==> src/rtl/display_pkg.sv <==
// Shared constants and types for the X/Y seven-segment display scanner.
// Segment codes are active-low {g,f,e,d,c,b,a}.
package display_pkg;

  localparam int unsigned NUM_DIGITS = 8;

  localparam logic [6:0] SEG_0 = 7'h40;
  localparam logic [6:0] SEG_1 = 7'h79;
  localparam logic [6:0] SEG_2 = 7'h24;
  localparam logic [6:0] SEG_3 = 7'h30;
  localparam logic [6:0] SEG_4 = 7'h19;
  localparam logic [6:0] SEG_5 = 7'h12;
  localparam logic [6:0] SEG_6 = 7'h02;
  localparam logic [6:0] SEG_7 = 7'h78;
  localparam logic [6:0] SEG_8 = 7'h00;
  localparam logic [6:0] SEG_9 = 7'h10;
  localparam logic [6:0] SEG_A = 7'h08;
  localparam logic [6:0] SEG_B = 7'h03;
  localparam logic [6:0] SEG_C = 7'h46;
  localparam logic [6:0] SEG_D = 7'h21;
  localparam logic [6:0] SEG_E = 7'h06;
  localparam logic [6:0] SEG_F = 7'h0E;

  localparam logic [6:0] SEG_BLANK = 7'h7F;
  localparam logic [7:0] AN_OFF    = 8'hFF;

  typedef enum logic [0:0] {
    StXPage = 1'b0,
    StYPage = 1'b1
  } page_e;

endpackage

==> src/rtl/hex_to_7seg.sv <==
// Combinational hex nibble to active-low seven-segment decoder.
module hex_to_7seg
  import display_pkg::*;
(
  input  logic [3:0] nibble_i,
  output logic [6:0] seg_o
);

  always_comb begin
    seg_o = SEG_BLANK;
    case (nibble_i)
      4'h0: seg_o = SEG_0;
      4'h1: seg_o = SEG_1;
      4'h2: seg_o = SEG_2;
      4'h3: seg_o = SEG_3;
      4'h4: seg_o = SEG_4;
      4'h5: seg_o = SEG_5;
      4'h6: seg_o = SEG_6;
      4'h7: seg_o = SEG_7;
      4'h8: seg_o = SEG_8;
      4'h9: seg_o = SEG_9;
      4'hA: seg_o = SEG_A;
      4'hB: seg_o = SEG_B;
      4'hC: seg_o = SEG_C;
      4'hD: seg_o = SEG_D;
      4'hE: seg_o = SEG_E;
      4'hF: seg_o = SEG_F;
      default: seg_o = SEG_BLANK;
    endcase
  end

endmodule

==> src/rtl/xy_display_scanner.sv <==
// Multiplexed 8-digit hex display alternating pages between the X and Y result buses.
// Each value is snapshotted at frame boundaries so a frame never shows mixed digits.
module xy_display_scanner
  import display_pkg::*;
#(
  parameter int unsigned REFRESH_DIV = 100000,
  parameter int unsigned PAGE_FRAMES = 200
) (
  input  logic        Clk,
  input  logic        Reset,
  input  logic [31:0] X,
  input  logic [31:0] Y,
  input  logic        Freeze,
  output logic [7:0]  An,
  output logic [6:0]  Seg,
  output logic        Dp,
  output logic        PageY
);

  localparam int unsigned DivW = (REFRESH_DIV > 1) ? $clog2(REFRESH_DIV) : 1;
  localparam int unsigned FrmW = (PAGE_FRAMES > 1) ? $clog2(PAGE_FRAMES) : 1;
  localparam logic [DivW-1:0] DivLast   = DivW'(REFRESH_DIV - 1);
  localparam logic [FrmW-1:0] FrmLast   = FrmW'(PAGE_FRAMES - 1);
  localparam logic [2:0]      DigitLast = 3'(NUM_DIGITS - 1);

  logic [DivW-1:0] div_q, div_d;
  logic [2:0]      digit_q, digit_d;
  logic [FrmW-1:0] frame_q, frame_d;
  page_e           page_q, page_d;
  logic [31:0]     shadow_q, shadow_d;
  logic [7:0]      an_q, an_d;
  logic [6:0]      seg_q, seg_d;
  logic            dp_q, dp_d;
  logic            page_y_q, page_y_d;

  logic       digit_tick;
  logic       frame_end;
  logic       page_done;
  logic       page_is_y;
  logic [3:0] nibble;
  logic [6:0] seg_code;

  assign digit_tick = (div_q == DivLast);
  assign frame_end  = digit_tick && (digit_q == DigitLast);
  assign page_done  = (frame_q == FrmLast);

  // Page FSM: state register
  always_ff @(posedge Clk) begin
    if (Reset) begin
      page_q <= StXPage;
    end else begin
      page_q <= page_d;
    end
  end

  // Page FSM: next state; Freeze only matters once the page has run its full length
  always_comb begin
    page_d = page_q;
    if (frame_end && page_done && !Freeze) begin
      unique case (page_q)
        StXPage: page_d = StYPage;
        StYPage: page_d = StXPage;
        default: page_d = StXPage;
      endcase
    end
  end

  // Page FSM: outputs
  always_comb begin
    page_is_y = (page_q == StYPage);
  end

  always_comb begin
    div_d    = digit_tick ? '0 : div_q + 1'b1;
    digit_d  = digit_tick ? digit_q + 1'b1 : digit_q;
    frame_d  = frame_q;
    shadow_d = shadow_q;
    if (frame_end) begin
      if (page_done) begin
        // Holding at the last frame lets the page flip at the first boundary after unfreeze.
        frame_d = Freeze ? frame_q : '0;
      end else begin
        frame_d = frame_q + 1'b1;
      end
      shadow_d = (page_d == StYPage) ? Y : X;
    end
  end

  assign nibble = shadow_q[{digit_q, 2'b00} +: 4];

  hex_to_7seg u_hex_to_7seg (
    .nibble_i (nibble),
    .seg_o    (seg_code)
  );

  always_comb begin
    an_d     = ~(8'b1 << digit_q);
    seg_d    = seg_code;
    dp_d     = ~(page_is_y && (digit_q == DigitLast));
    page_y_d = page_is_y;
  end

  always_ff @(posedge Clk) begin
    if (Reset) begin
      div_q    <= '0;
      digit_q  <= '0;
      frame_q  <= '0;
      shadow_q <= '0;
      an_q     <= AN_OFF;
      seg_q    <= SEG_BLANK;
      dp_q     <= 1'b1;
      page_y_q <= 1'b0;
    end else begin
      div_q    <= div_d;
      digit_q  <= digit_d;
      frame_q  <= frame_d;
      shadow_q <= shadow_d;
      an_q     <= an_d;
      seg_q    <= seg_d;
      dp_q     <= dp_d;
      page_y_q <= page_y_d;
    end
  end

  assign An    = an_q;
  assign Seg   = seg_q;
  assign Dp    = dp_q;
  assign PageY = page_y_q;

endmodule

==> config.mk <==
export PLATFORM = asap7
export DESIGN_NAME = xy_display_scanner
export DESIGN_NICKNAME = d
export VERILOG_FILES = /design/src/rtl/display_pkg.sv /design/src/rtl/hex_to_7seg.sv /design/src/rtl/xy_display_scanner.sv
export SDC_FILE = /design/constraint.sdc
export NUM_CORES = 1
export LEC_CHECK = 0
export BUFFER_PORTS_ARGS = -buffer_cell BUFx2_ASAP7_75t_R
export CELL_PAD_IN_SITES_DETAIL_PLACEMENT = 0
export CELL_PAD_IN_SITES_GLOBAL_PLACEMENT = 1
export CORE_UTILIZATION = 35
export CORNER = WC
export CTS_CLUSTER_DIAMETER = 8
export DETAILED_ROUTE_END_ITERATION = 7
export GPL_TIMING_DRIVEN = 1
export PLACE_DENSITY_LB_ADDON = 0.12
export SLEW_MARGIN = 10
export SYNTH_ARGS = -nofsm -noshare
export SYNTH_HDL_FRONTEND = slang
export SYNTH_SLANG_ARGS = --single-unit
export TNS_END_PERCENT = 30
==> constraint.sdc <==
# times in ps, capacitances in fF
create_clock -name Clk -period 520 [get_ports Clk]
set_input_delay 26 -clock Clk [delete_from_list [all_inputs] [get_ports Clk]]
set_output_delay 26 -clock Clk [all_outputs]
set_load 5 [all_outputs]
==> asap7_excerpts/config.mk <==
# Excerpt of asap7/config.mk
# A value set with ?= is a default, which the design's own settings replace.
export DONT_USE_CELLS          = *x1p*_ASAP7* *xp*_ASAP7*
export DONT_USE_CELLS          += SDF* ICG*
export PLACE_DENSITY ?= 0.60
export MIN_ROUTING_LAYER       ?= M2
export MIN_CLK_ROUTING_LAYER   ?= M4
export MAX_ROUTING_LAYER       ?= M7
==> asap7_excerpts/tech.lef <==
# Excerpt of asap7/lef/asap7_tech_1x_201209.lef
LAYER M1
  TYPE ROUTING ;
  DIRECTION VERTICAL ;
  PITCH 0.036 ;
  WIDTH 0.018 ;
END M1
LAYER M2
  TYPE ROUTING ;
  DIRECTION HORIZONTAL ;
  WIDTH 0.018 ;
  PITCH 0.045 0.036 ;
END M2
LAYER M3
  TYPE ROUTING ;
  DIRECTION VERTICAL ;
  PITCH 0.036 ;
  WIDTH 0.018 ;
END M3
LAYER M4
  TYPE ROUTING ;
  DIRECTION HORIZONTAL ;
  PITCH 0.048 ;
  WIDTH 0.024 ;
END M4
LAYER M5
  TYPE ROUTING ;
  DIRECTION VERTICAL ;
  PITCH 0.048 ;
  WIDTH 0.024 ;
END M5
LAYER M6
  TYPE ROUTING ;
  DIRECTION HORIZONTAL ;
  PITCH 0.064 ;
  WIDTH 0.032 ;
END M6
LAYER M7
  TYPE ROUTING ;
  DIRECTION VERTICAL ;
  PITCH 0.064 ;
  WIDTH 0.032 ;
  TYPE ROUTING ;
  DIRECTION VERTICAL ;
END M7
# Excerpt of asap7/lef/asap7sc7p5t_28_R_1x_220121a.lef
SITE asap7sc7p5t
  CLASS CORE ;
  SIZE 0.054 BY 0.270 ;
END asap7sc7p5t
==> asap7_excerpts/setRC.tcl <==
# Excerpt of asap7/setRC.tcl
# Resistance in kohm and capacitance in fF, per um of wire. Final timing uses extracted values instead.
set_layer_rc -layer M2 -resistance 4.62311E-02 -capacitance 1.84542E-01
set_layer_rc -layer M3 -resistance 3.63251E-02 -capacitance 1.53955E-01
set_layer_rc -layer M4 -resistance 2.03083E-02 -capacitance 1.89434E-01
set_layer_rc -layer M5 -resistance 1.93005E-02 -capacitance 1.71593E-01
set_layer_rc -layer M6 -resistance 1.18619E-02 -capacitance 1.76146E-01
set_layer_rc -layer M7 -resistance 1.25311E-02 -capacitance 1.47030E-01
set_wire_rc -signal -resistance 3.23151E-02 -capacitance 1.73323E-01
set_wire_rc -clock -resistance 5.13971E-02 -capacitance 1.44549E-01
==> asap7_excerpts/cells.lib <==
/* An excerpt, not the whole library; the values are those that the flow read. It holds, for a
   selection of cell families, the type with the most total area after synthesis. It also covers
   part of the worst setup path after synthesis. Delay tables are given for some arcs of that path,
   cut to the rows and columns near its slews and loads. Of an arc's conditions, only those that set
   its delay on the path are kept. Further tables are examples, with their first few index points
   only. All files have the units and conditions of the first. Other cells, attributes and tables
   are omitted. */
/* asap7/lib/NLDM/asap7sc7p5t_AO_RVT_SS_nldm_211120.lib.gz */
library (asap7sc7p5t_AO_RVT_SS_nldm_211120) {
  delay_model : table_lookup;
  capacitive_load_unit (1,ff);
  leakage_power_unit : "1pW";
  time_unit : "1ps";
  voltage_unit : "1V";
  nom_temperature : 100;
  nom_voltage : 0.63;
  operating_conditions (PVT_0P63V_100C) {
    process : 1;
    temperature : 100;
    voltage : 0.63;
  }
  lu_table_template (delay_template_7x7_x1) {
    variable_1 : input_net_transition;
    variable_2 : total_output_net_capacitance;
  }
  cell (AO21x1_ASAP7_75t_R) {
    area : 0.08748;
    pin (Y) {
      direction : output;
      function : "(A1 * A2) + (B)";
      timing () {
        related_pin : "B";
        timing_sense : positive_unate;
        timing_type : combinational;
        when : "(!A1 * A2)";
        cell_rise (delay_template_7x7_x1) {
          index_1 ("10, 20");
          index_2 ("0.72, 1.44");
          values ( \
            "21.4816, 26.4092", \
            "25.0036, 29.9268" \
          );
        }
      }
    }
    pin (A1) {
      direction : input;
      capacitance : 0.514506;
    }
    pin (A2) {
      direction : input;
      capacitance : 0.528252;
    }
    pin (B) {
      direction : input;
      capacitance : 0.529141;
    }
  }
  cell (AO32x1_ASAP7_75t_R) {
    area : 0.11664;
    leakage_power () {
      value : 1602.66;
    }
    pin (Y) {
      direction : output;
      function : "(A1 * A2 * A3) + (B1 * B2)";
    }
    pin (A1) {
      direction : input;
      capacitance : 0.466978;
    }
    pin (A2) {
      direction : input;
      capacitance : 0.382854;
    }
    pin (A3) {
      direction : input;
      capacitance : 0.431154;
    }
    pin (B1) {
      direction : input;
      capacitance : 0.415392;
    }
    pin (B2) {
      direction : input;
      capacitance : 0.373094;
    }
  }
}
/* asap7/lib/NLDM/asap7sc7p5t_INVBUF_RVT_SS_nldm_220122.lib.gz */
library (asap7sc7p5t_INVBUF_RVT_SS_nldm_211120) {
  cell (BUFx3_ASAP7_75t_R) {
    area : 0.08748;
    leakage_power () {
      value : 2828.85;
    }
    pin (Y) {
      direction : output;
      function : "A";
    }
    pin (A) {
      direction : input;
      capacitance : 0.587707;
    }
  }
  cell (INVx1_ASAP7_75t_R) {
    area : 0.04374;
    leakage_power () {
      value : 707.158;
    }
    pin (Y) {
      direction : output;
      function : "!A";
    }
    pin (A) {
      direction : input;
      capacitance : 0.578766;
    }
  }
}
/* asap7/lib/NLDM/asap7sc7p5t_SEQ_RVT_SS_nldm_220123.lib */
library (asap7sc7p5t_SEQ_RVT_SS_nldm_220123) {
  lu_table_template (delay_template_7x7) {
    variable_1 : input_net_transition;
    variable_2 : total_output_net_capacitance;
  }
  power_lut_template (passive_power_template_7x1) {
    variable_1 : input_transition_time;
  }
  cell (DFFHQNx1_ASAP7_75t_R) {
    area : 0.2916;
    leakage_power () {
      value : 3148.24;
    }
    pin (QN) {
      direction : output;
      function : "IQN";
      timing () {
        related_pin : "CLK";
        timing_sense : non_unate;
        timing_type : rising_edge;
        cell_fall (delay_template_7x7) {
          index_1 ("5, 10");
          index_2 ("1.44, 2.88");
          values ( \
            "77.2515, 90.3294", \
            "79.0601, 92.1511" \
          );
        }
      }
    }
    pin (CLK) {
      direction : input;
      capacitance : 0.446638;
      internal_power () {
        when : "(!D * !QN)";
        fall_power (passive_power_template_7x1) {
          index_1 ("5, 10");
          values ( \
            "0.451302, 0.449199" \
          );
        }
      }
    }
    pin (D) {
      direction : input;
      capacitance : 0.524726;
    }
    ff (IQN,IQNN) {
      clocked_on : "CLK";
      next_state : "!D";
    }
  }
}
/* asap7/lib/NLDM/asap7sc7p5t_SIMPLE_RVT_SS_nldm_211120.lib.gz */
library (asap7sc7p5t_SIMPLE_RVT_SS_nldm_211120) {
  lu_table_template (delay_template_7x7_x1) {
    variable_1 : input_net_transition;
    variable_2 : total_output_net_capacitance;
  }
  power_lut_template (power_template_7x7_x1) {
    variable_1 : input_transition_time;
    variable_2 : total_output_net_capacitance;
  }
  cell (AND2x2_ASAP7_75t_R) {
    area : 0.08748;
    leakage_power () {
      value : 2258.46;
    }
    pin (Y) {
      direction : output;
      function : "(A * B)";
      timing () {
        related_pin : "B";
        timing_sense : positive_unate;
        timing_type : combinational;
        cell_rise (delay_template_7x7_x1) {
          index_1 ("10, 20");
          index_2 ("1.44, 2.88");
          values ( \
            "29.6422, 35.3243", \
            "32.8624, 38.5289" \
          );
        }
      }
      internal_power () {
        related_pin : "B";
        rise_power (power_template_7x7_x1) {
          index_1 ("5, 10, 20");
          index_2 ("1.44, 2.88, 5.76");
          values ( \
            "0.138848, 0.144898, 0.150271", \
            "0.13715, 0.142799, 0.148319", \
            "0.133599, 0.138831, 0.144043" \
          );
        }
      }
    }
    pin (A) {
      direction : input;
      capacitance : 0.447496;
    }
    pin (B) {
      direction : input;
      capacitance : 0.490388;
    }
  }
  cell (OR5x1_ASAP7_75t_R) {
    area : 0.11664;
    pin (Y) {
      direction : output;
      function : "(A) + (B) + (C) + (D) + (E)";
      timing () {
        related_pin : "D";
        timing_sense : positive_unate;
        timing_type : combinational;
        cell_fall (delay_template_7x7_x1) {
          index_1 ("40, 80, 160");
          index_2 ("1.44, 2.88");
          values ( \
            "82.9926, 94.1743", \
            "88.6694, 99.8168", \
            "96.4455, 108.16" \
          );
        }
      }
    }
    pin (A) {
      direction : input;
      capacitance : 0.483058;
    }
    pin (B) {
      direction : input;
      capacitance : 0.434739;
    }
    pin (C) {
      direction : input;
      capacitance : 0.433194;
    }
    pin (D) {
      direction : input;
      capacitance : 0.434474;
    }
    pin (E) {
      direction : input;
      capacitance : 0.47167;
    }
  }
}
Word-level counts from Yosys, hierarchy flattened
Memories as Yosys holds them, arrays and structs flattened. A register that Yosys moved wholly into a read port is not among the register bits. Cells that the tools add are included.

Eq/ne operators: 4. Add/subtract/negate cells: 3. Reduce and logical (&&, ||, !) cells: 7. Shifts and indexed selects: 2. Mux-type cells: 5. Bitwise gates (word level): 3.

Operators with widths (count): two-way mux 32 bit (1); indexed part select 32 x 6 -> 4 bit (1); adder 17 x 1 -> 17 bit, second input constant (1); equality test 17 bit, second input constant (1); two-way mux 8 bit (2); adder 8 x 1 -> 8 bit, second input constant (1); equality test 8 bit, second input constant (1); inverter 8 bit (1); left shift 1 x 3 -> 8 bit, first input constant (1); logical AND 1 bit (4); adder 3 x 1 -> 3 bit, second input constant (1); equality test 3 bit, second input constant (1); != test 2 bit, second input constant (1); inverter 1 bit (2); case mux 1 bit (2 select lines) (1); AND reduction 2 bit (1); OR reduction 2 bit (1); zero test 1 bit (1); two-way mux 1 bit (1).

ROM bits: 112. Memories: 1. Bits of input ports: 67. Flip-flop bits (word level): 71. Logic and storage cells: 33.

Memory list: (no name shown) (depth 16, bits a word 7, rd ports 1, clocked after Yosys merged registers in 1, wr ports 0, RTL line hex_to_7seg.sv:11) `case (nibble_i)`.

Logic depth before layout (Yosys ltp)
Word-level depth: 6. Depth in mapped cells: 10. Mapped depth without buffers: 7.

By module
Synthesis repeated with hierarchy kept, for this count alone.

Cells, all modules: 442. Area, all modules: 55.360 µm².

Modules (own cells, without submodules): xy_display_scanner (cells an instance 411, area an instance 52.357 µm², seq. area each 22.745 µm², instances 1); hex_to_7seg (cells an instance 31, area an instance 3.003 µm², seq. area each 0.000 µm², instances 1).

Least setup slack after synthesis
OpenSTA, ideal clock, no wires.

Path kind: register -> register. Start point: register frame_q[0]. End point: register shadow_q[10]. Data arrival time: 557.9 ps. Stages on the path, launching flop included: 10. Setup time: 27.3 ps. Clock period less this slack: 585.2 ps. Data required time: 492.7 ps. Buffers on the path: 2. Slack: -65.2 ps. Path through: DFFHQNx1 -> OR3x1 -> OR5x2 -> OR5x1 -> XOR2x2 -> BUFx6f -> AND2x2 -> AO21x1 -> AO32x1 -> BUFx3.

Word-level cells in the longest chain between the ends: 5.

RTL lines: start: declaration (RTL line xy_display_scanner.sv:28) `logic [FrmW-1:0] frame_q, frame_d;`; start signal: assignment (RTL line xy_display_scanner.sv:116) `frame_q <= frame_d;`; equality test 8 bit (RTL line xy_display_scanner.sv:45) `assign page_done = (frame_q == FrmLast);`; logical AND 1 bit (2 in a row) (RTL line xy_display_scanner.sv:59) `if (frame_end && page_done && !Freeze) begin`; two-way mux 1 bit (RTL line xy_display_scanner.sv:59); two-way mux 32 bit (RTL line xy_display_scanner.sv:85) `shadow_d = (page_d == StYPage) ? Y : X;`; end signal: assignment (RTL line xy_display_scanner.sv:117) `shadow_q <= shadow_d;`; end: declaration (RTL line xy_display_scanner.sv:30) `logic [31:0] shadow_q, shadow_d;`.

No other way between the ends. A chain may end at the register's enable or synchronous reset.

Final worst setup path
Start point: register div_q[0]. End point: register shadow_q[8].

Word-level cells in the longest chain between the ends: 6.

RTL lines: start: declaration (RTL line xy_display_scanner.sv:26) `logic [DivW-1:0] div_q, div_d;`; start signal: assignment (RTL line xy_display_scanner.sv:114) `div_q <= div_d;`; equality test 17 bit * (RTL line xy_display_scanner.sv:43) `assign digit_tick = (div_q == DivLast);`; logical AND 1 bit * (RTL line xy_display_scanner.sv:44) `assign frame_end = digit_tick && (digit_q == DigitLast);`; logical AND 1 bit (2 in a row) (RTL line xy_display_scanner.sv:59); two-way mux 1 bit (RTL line xy_display_scanner.sv:59); two-way mux 32 bit (RTL line xy_display_scanner.sv:85).

Mark *: on every way between the ends. The rest lies on a longest branch, timed or not.

Use of the excerpt's cells after synthesis
Cells by type: DFFHQNx1 (count 78, area 22.745 µm²); AND2x2 (count 53, area 4.636 µm²); AO32x1 (count 32, area 3.732 µm²); AO21x1 (count 41, area 3.587 µm²); BUFx3 (count 33, area 2.887 µm²); INVx1 (count 63, area 2.756 µm²); OR5x1 (count 6, area 0.700 µm²); other types (21) (count 188, area 18.896 µm²); total (count 494, area 59.938 µm²).

Worst setup path after synthesis, arc by arc
OpenSTA, ideal clock, no wires.

Path kind: register -> register. Clock arrival at the launching flip-flop: 0.0 ps.

Arcs: DFFHQNx1 (timing arc CLK to QN, edge in and out rise to fall, input transition 0.0 ps, output load 2.54 fF, cell delay 85.4 ps, arrival at the output 85.4 ps); OR3x1 (timing arc A to Y, edge in and out fall to fall, input transition 51.4 ps, output load 3.33 fF, cell delay 68.6 ps, arrival at the output 154.0 ps); OR5x2 (timing arc E to Y, edge in and out fall to fall, input transition 44.5 ps, output load 3.31 fF, cell delay 103.5 ps, arrival at the output 257.5 ps); OR5x1 (timing arc D to Y, edge in and out fall to fall, input transition 43.6 ps, output load 1.67 fF, cell delay 85.3 ps, arrival at the output 342.8 ps); XOR2x2 (timing arc B to Y, edge in and out fall to rise, input transition 36.5 ps, output load 4.83 fF, cell delay 71.7 ps, arrival at the output 414.5 ps); BUFx6f (timing arc A to Y, edge in and out rise to rise, input transition 43.3 ps, output load 4.90 fF, cell delay 36.1 ps, arrival at the output 450.6 ps); AND2x2 (timing arc B to Y, edge in and out rise to rise, input transition 18.8 ps, output load 0.53 fF, cell delay 28.9 ps, arrival at the output 479.5 ps); AO21x1 (timing arc B to Y, edge in and out rise to rise, input transition 12.4 ps, output load 0.37 fF, cell delay 19.9 ps, arrival at the output 499.4 ps); AO32x1 (timing arc B2 to Y, edge in and out rise to rise, input transition 13.2 ps, output load 0.59 fF, cell delay 33.7 ps, arrival at the output 533.1 ps); BUFx3 (timing arc A to Y, edge in and out rise to rise, input transition 20.1 ps, output load 0.52 fF, cell delay 24.8 ps, arrival at the output 557.9 ps).

Data arrival time: 557.9 ps. Data required time: 492.7 ps. Slack: -65.2 ps.

==> flow_metrics.tcl <==
set metrics [dict create \
    cp_slowest_cell "OR5x1" \
    io_pins 84 \
    setup_violations 32 \
    grt_setup_unrepaired "yes" \
    dieArea_sq_um 228 \
    synth_fp_nets 561 \
    final.period_utilization_pct 104 \
    cp_top_family "simple AND/OR/NAND/NOR gates" \
    numCtsBuffers 9 \
    cp.required_ps 592 \
    clk_pin_slew_ps 38 \
    power_density_nw_per_um2 3900 \
    skew_ps 6.52 \
    min_period_ps 538 \
    reg2regPathDepth 8 \
    total_power_uw 282 \
    synth-main-ff-cell "DFFHQNx1" \
    syn2layout_area_growth_pct 20.6 \
    drive_above_1_share_pct 45.1 \
    crit_type "reg -> reg" \
    post-dp-hpwl_um 926 \
    yosys_warnings 1 \
    worst_pin_slew_ps 207 \
    regToRegSetupSlack_ps -18 \
    htree_levels 3 \
    power_frac_comb_pct 7.3 \
    routed-via-count 4392 \
    via_per_inst 6.24 \
    synthArstFlopShare_pct 0 \
    cp.depth 8 \
    cp_max_fo 12 \
    antennaDiodeCount 0 \
    grt_overflow_total 0 \
    drc_errors 0 \
    wl_mm 1.25 \
    drt_pass1_iterations 4 \
    cp-end-kind "flip-flop" \
    rows 48 \
    setup_slack_ps -18.3 \
    dr.first_iter.drc_count 89 \
    synth_area_sq_um 59.9 \
    seq_power_share_pct 49.8 \
    die_w_um 15.1 \
    syn_inst 494 \
    ys_ff_latch 78 \
    start_kind "flip-flop" \
    r2r-start "div_q[0]$_SDFF_PP0_" \
    slew_violations 0 \
    final_nets 670 \
    grt_pass1_vias 4490 \
    pre_cts_ws_ps -17.4 \
    ant_nets 0 \
    io_buffer_count 83 \
    power.internal_uw 223 \
    grt_pass1_wl_mm 2.02 \
    cpPeakStageDelay_ps 91 \
    cp_num_buf_inv 1 \
    power_switching_uw 58.0 \
    netSwitchingFraction_pct 20.6 \
    status "finished with violations" \
    r2r_end "shadow_q[8]$_SDFFE_PP0P_" \
    hold_path_class "in -> reg" \
    syn_area_per_cell_sq_um 0.121 \
    globalplace.congestion 0.536 \
    ys_seq_area_share_pct 37.9 \
    worstSkewPairLatency_ps 95 \
    grtUsageTotal_pct 6.93 \
    cp.arrival_ps 611 \
    wire_per_inst_um 1.77 \
    critPathLaunch "div_q[0]$_SDFF_PP0_" \
    timing.fmax_mhz 1860 \
    cap_violations 0 \
    leakage_uw 1.01 \
    worstPathCellList "OR5x1 -> OR4x1 -> OR5x1 -> XOR2x2 -> BUFx6f -> AND2x2 -> AO21x1 -> AO32x1" \
    cts_tree "built" \
    cts_root_buffer "BUFx4" \
    synth_cell_type_count 28 \
    die_h_um 15.1 \
    initial_core_util_pct 35.5 \
    placeableCoreArea_sq_um 169 \
    clk_path_buf_depth 2 \
    endpoint "shadow_q[8]$_SDFFE_PP0P_" \
    peakVddDrop_uv 1340 \
    grt_max_degree 44 \
    p_clk_share_pct 43.0 \
    cts_sinks 78 \
    crit_top_cell "OR5x1" \
    failed_checks "setup timing" \
    maxSlewHeadroom_pct 35.3 \
    hold_viol 0 \
]
## power groups by stage
stage | combinational [uW] | sequential, uW | clock, uW
floorplan | 8.36 | 146 | 0
global placement | 17.1 | 146 | 0
detailed placement | 17.2 | 146 | 0
CTS | 20.5 | 140 | 123
global route | 21.6 | 140 | 128
finish | 20.5 | 140 | 121
## worst min path at each step
| stage | endpoint | slack [ps] | startpoint | depth (start not counted) |
|---|---|---|---|---|
| final | shadow_q[0]$_SDFFE_PP0P_ | 11 | Y[0] | 4 |
| after global routing | shadow_q[24]$_SDFFE_PP0P_ | 4 | Y[24] | 4 |
| after CTS | shadow_q[25]$_SDFFE_PP0P_ | 7 | Y[25] | 4 |
| after detailed placement | frame_q[6]$_SDFFE_PP0P_ | 90 | frame_q[6]$_SDFFE_PP0P_ | 1 |
| after global placement | shadow_q[0]$_SDFFE_PP0P_ | 92 | X[0] | 3 |
| after floorplan | div_q[14]$_SDFF_PP0_ | 52 | Reset | 2 |
## metal layers
metal  share of wire (%)  track usage [%]  wire, um  vias up
M1                     -                -         -     1873
M2                    43             15.3       541     2308
M3                    46             13.3       577      155
M4                   6.5             2.91        81       56
M5                   3.8             2.30        47        0
M6                     0                0         0        0
M7                     0                0         0        -
## state kept, by name (all words and copies together) (netlist names)
register	flops
shadow_q	32
div_q	17
An	8
frame_q	8
Seg	7
digit_q	3
Dp	1
PageY	1
page_is_y	1
## logic make-up (layout without fill, tap and decap cells)
kind of cell / Yosys count / in the layout / synth area share [%]
adder cells (fa/ha/maj): 1 / 1 / 0.219
AO/OA/AOI/OAI: 107 / 107 / 19.3
buffers and inverters: 128 / 242 / 13.9
flip-flops: 78 / 78 / 37.9
AND/OR/NAND/NOR: 168 / 168 / 25.4
XOR/XNOR: 12 / 12 / 3.21
## final cells by class
cell class,count,area (sq um)
sequential,78,22.8
clock buffer,14,2.32
timing repair buffer,163,12.5
clock inverter,2,0.146
fill,912,96.4
tap,96,2.80
inverter,63,2.77
multi-input combinational,288,28.9
## worst min-delay path, stage by stage
cell and delay (ps):
BUFx2 23, AND2x2 28, AO21x1 25, AO32x1 28
## synth_stat cells (7+ instances only)
| cell type | instances | share of area (%) |
|---|---|---|
| INVx1 | 63 | 4.6 |
| BUFx3 | 33 | 4.8 |
| XNOR2x2 | 7 | 1.9 |
| AND3x1 | 15 | 2.2 |
| NAND2x1 | 28 | 4.1 |
| OR3x1 | 24 | 3.5 |
| OA211x2 | 12 | 2.3 |
| AO21x1 | 41 | 6.0 |
| OR4x1 | 12 | 2.0 |
| BUFx2 | 27 | 3.3 |
| AO32x1 | 32 | 6.2 |
| DFFHQNx1 | 78 | 38 |
| AND2x2 | 53 | 7.7 |
| NOR2x1 | 17 | 2.5 |
## what timing repair did
item                                    4_1_cts  5_1_grt
hold buffers                                 33        0
gates resized for setup                       1        5
pin swaps                                     0        4
setup buffers                                 0        1
endpoints found under the hold margin        33        0
endpoints found under the setup margin       33       37
## stage by stage
| step | TNS, ps | area, sq um | hold slack, ps | util (%) | instances |
|---|---|---|---|---|---|
| floorplan | -1976 | 59.9 | 52.3 | - | 494 |
| global placement | -331 | 67.1 | 91.9 | 39.8 | 654 |
| detailed placement | -361 | 67.1 | 90.5 | 39.8 | 654 |
| CTS | -553 | 72.0 | 7.25 | 42.7 | 703 |
| global route | -954 | 72.3 | 3.54 | 42.8 | 704 |
| finish | -441 | 72.3 | 11.0 | 42.8 | 704 |
## layout by cell type, fill, tap and decap left out, drive strengths merged, types with 2 or more instances in the layout
master,instances
OR3,24
AOI211,2
AND4,4
OA211,12
OR5,8
AOI21,2
XNOR2,7
OR4,12
AO32,32
AND2,53
OAI21,5
AND3,15
AO221,6
INV,65
BUF,177
DFFHQN,78
NOR2,17
AO21,41
OA21,6
NAND2,28
OR2,6
XOR2,5
Power figures use the tool's default switching activity.
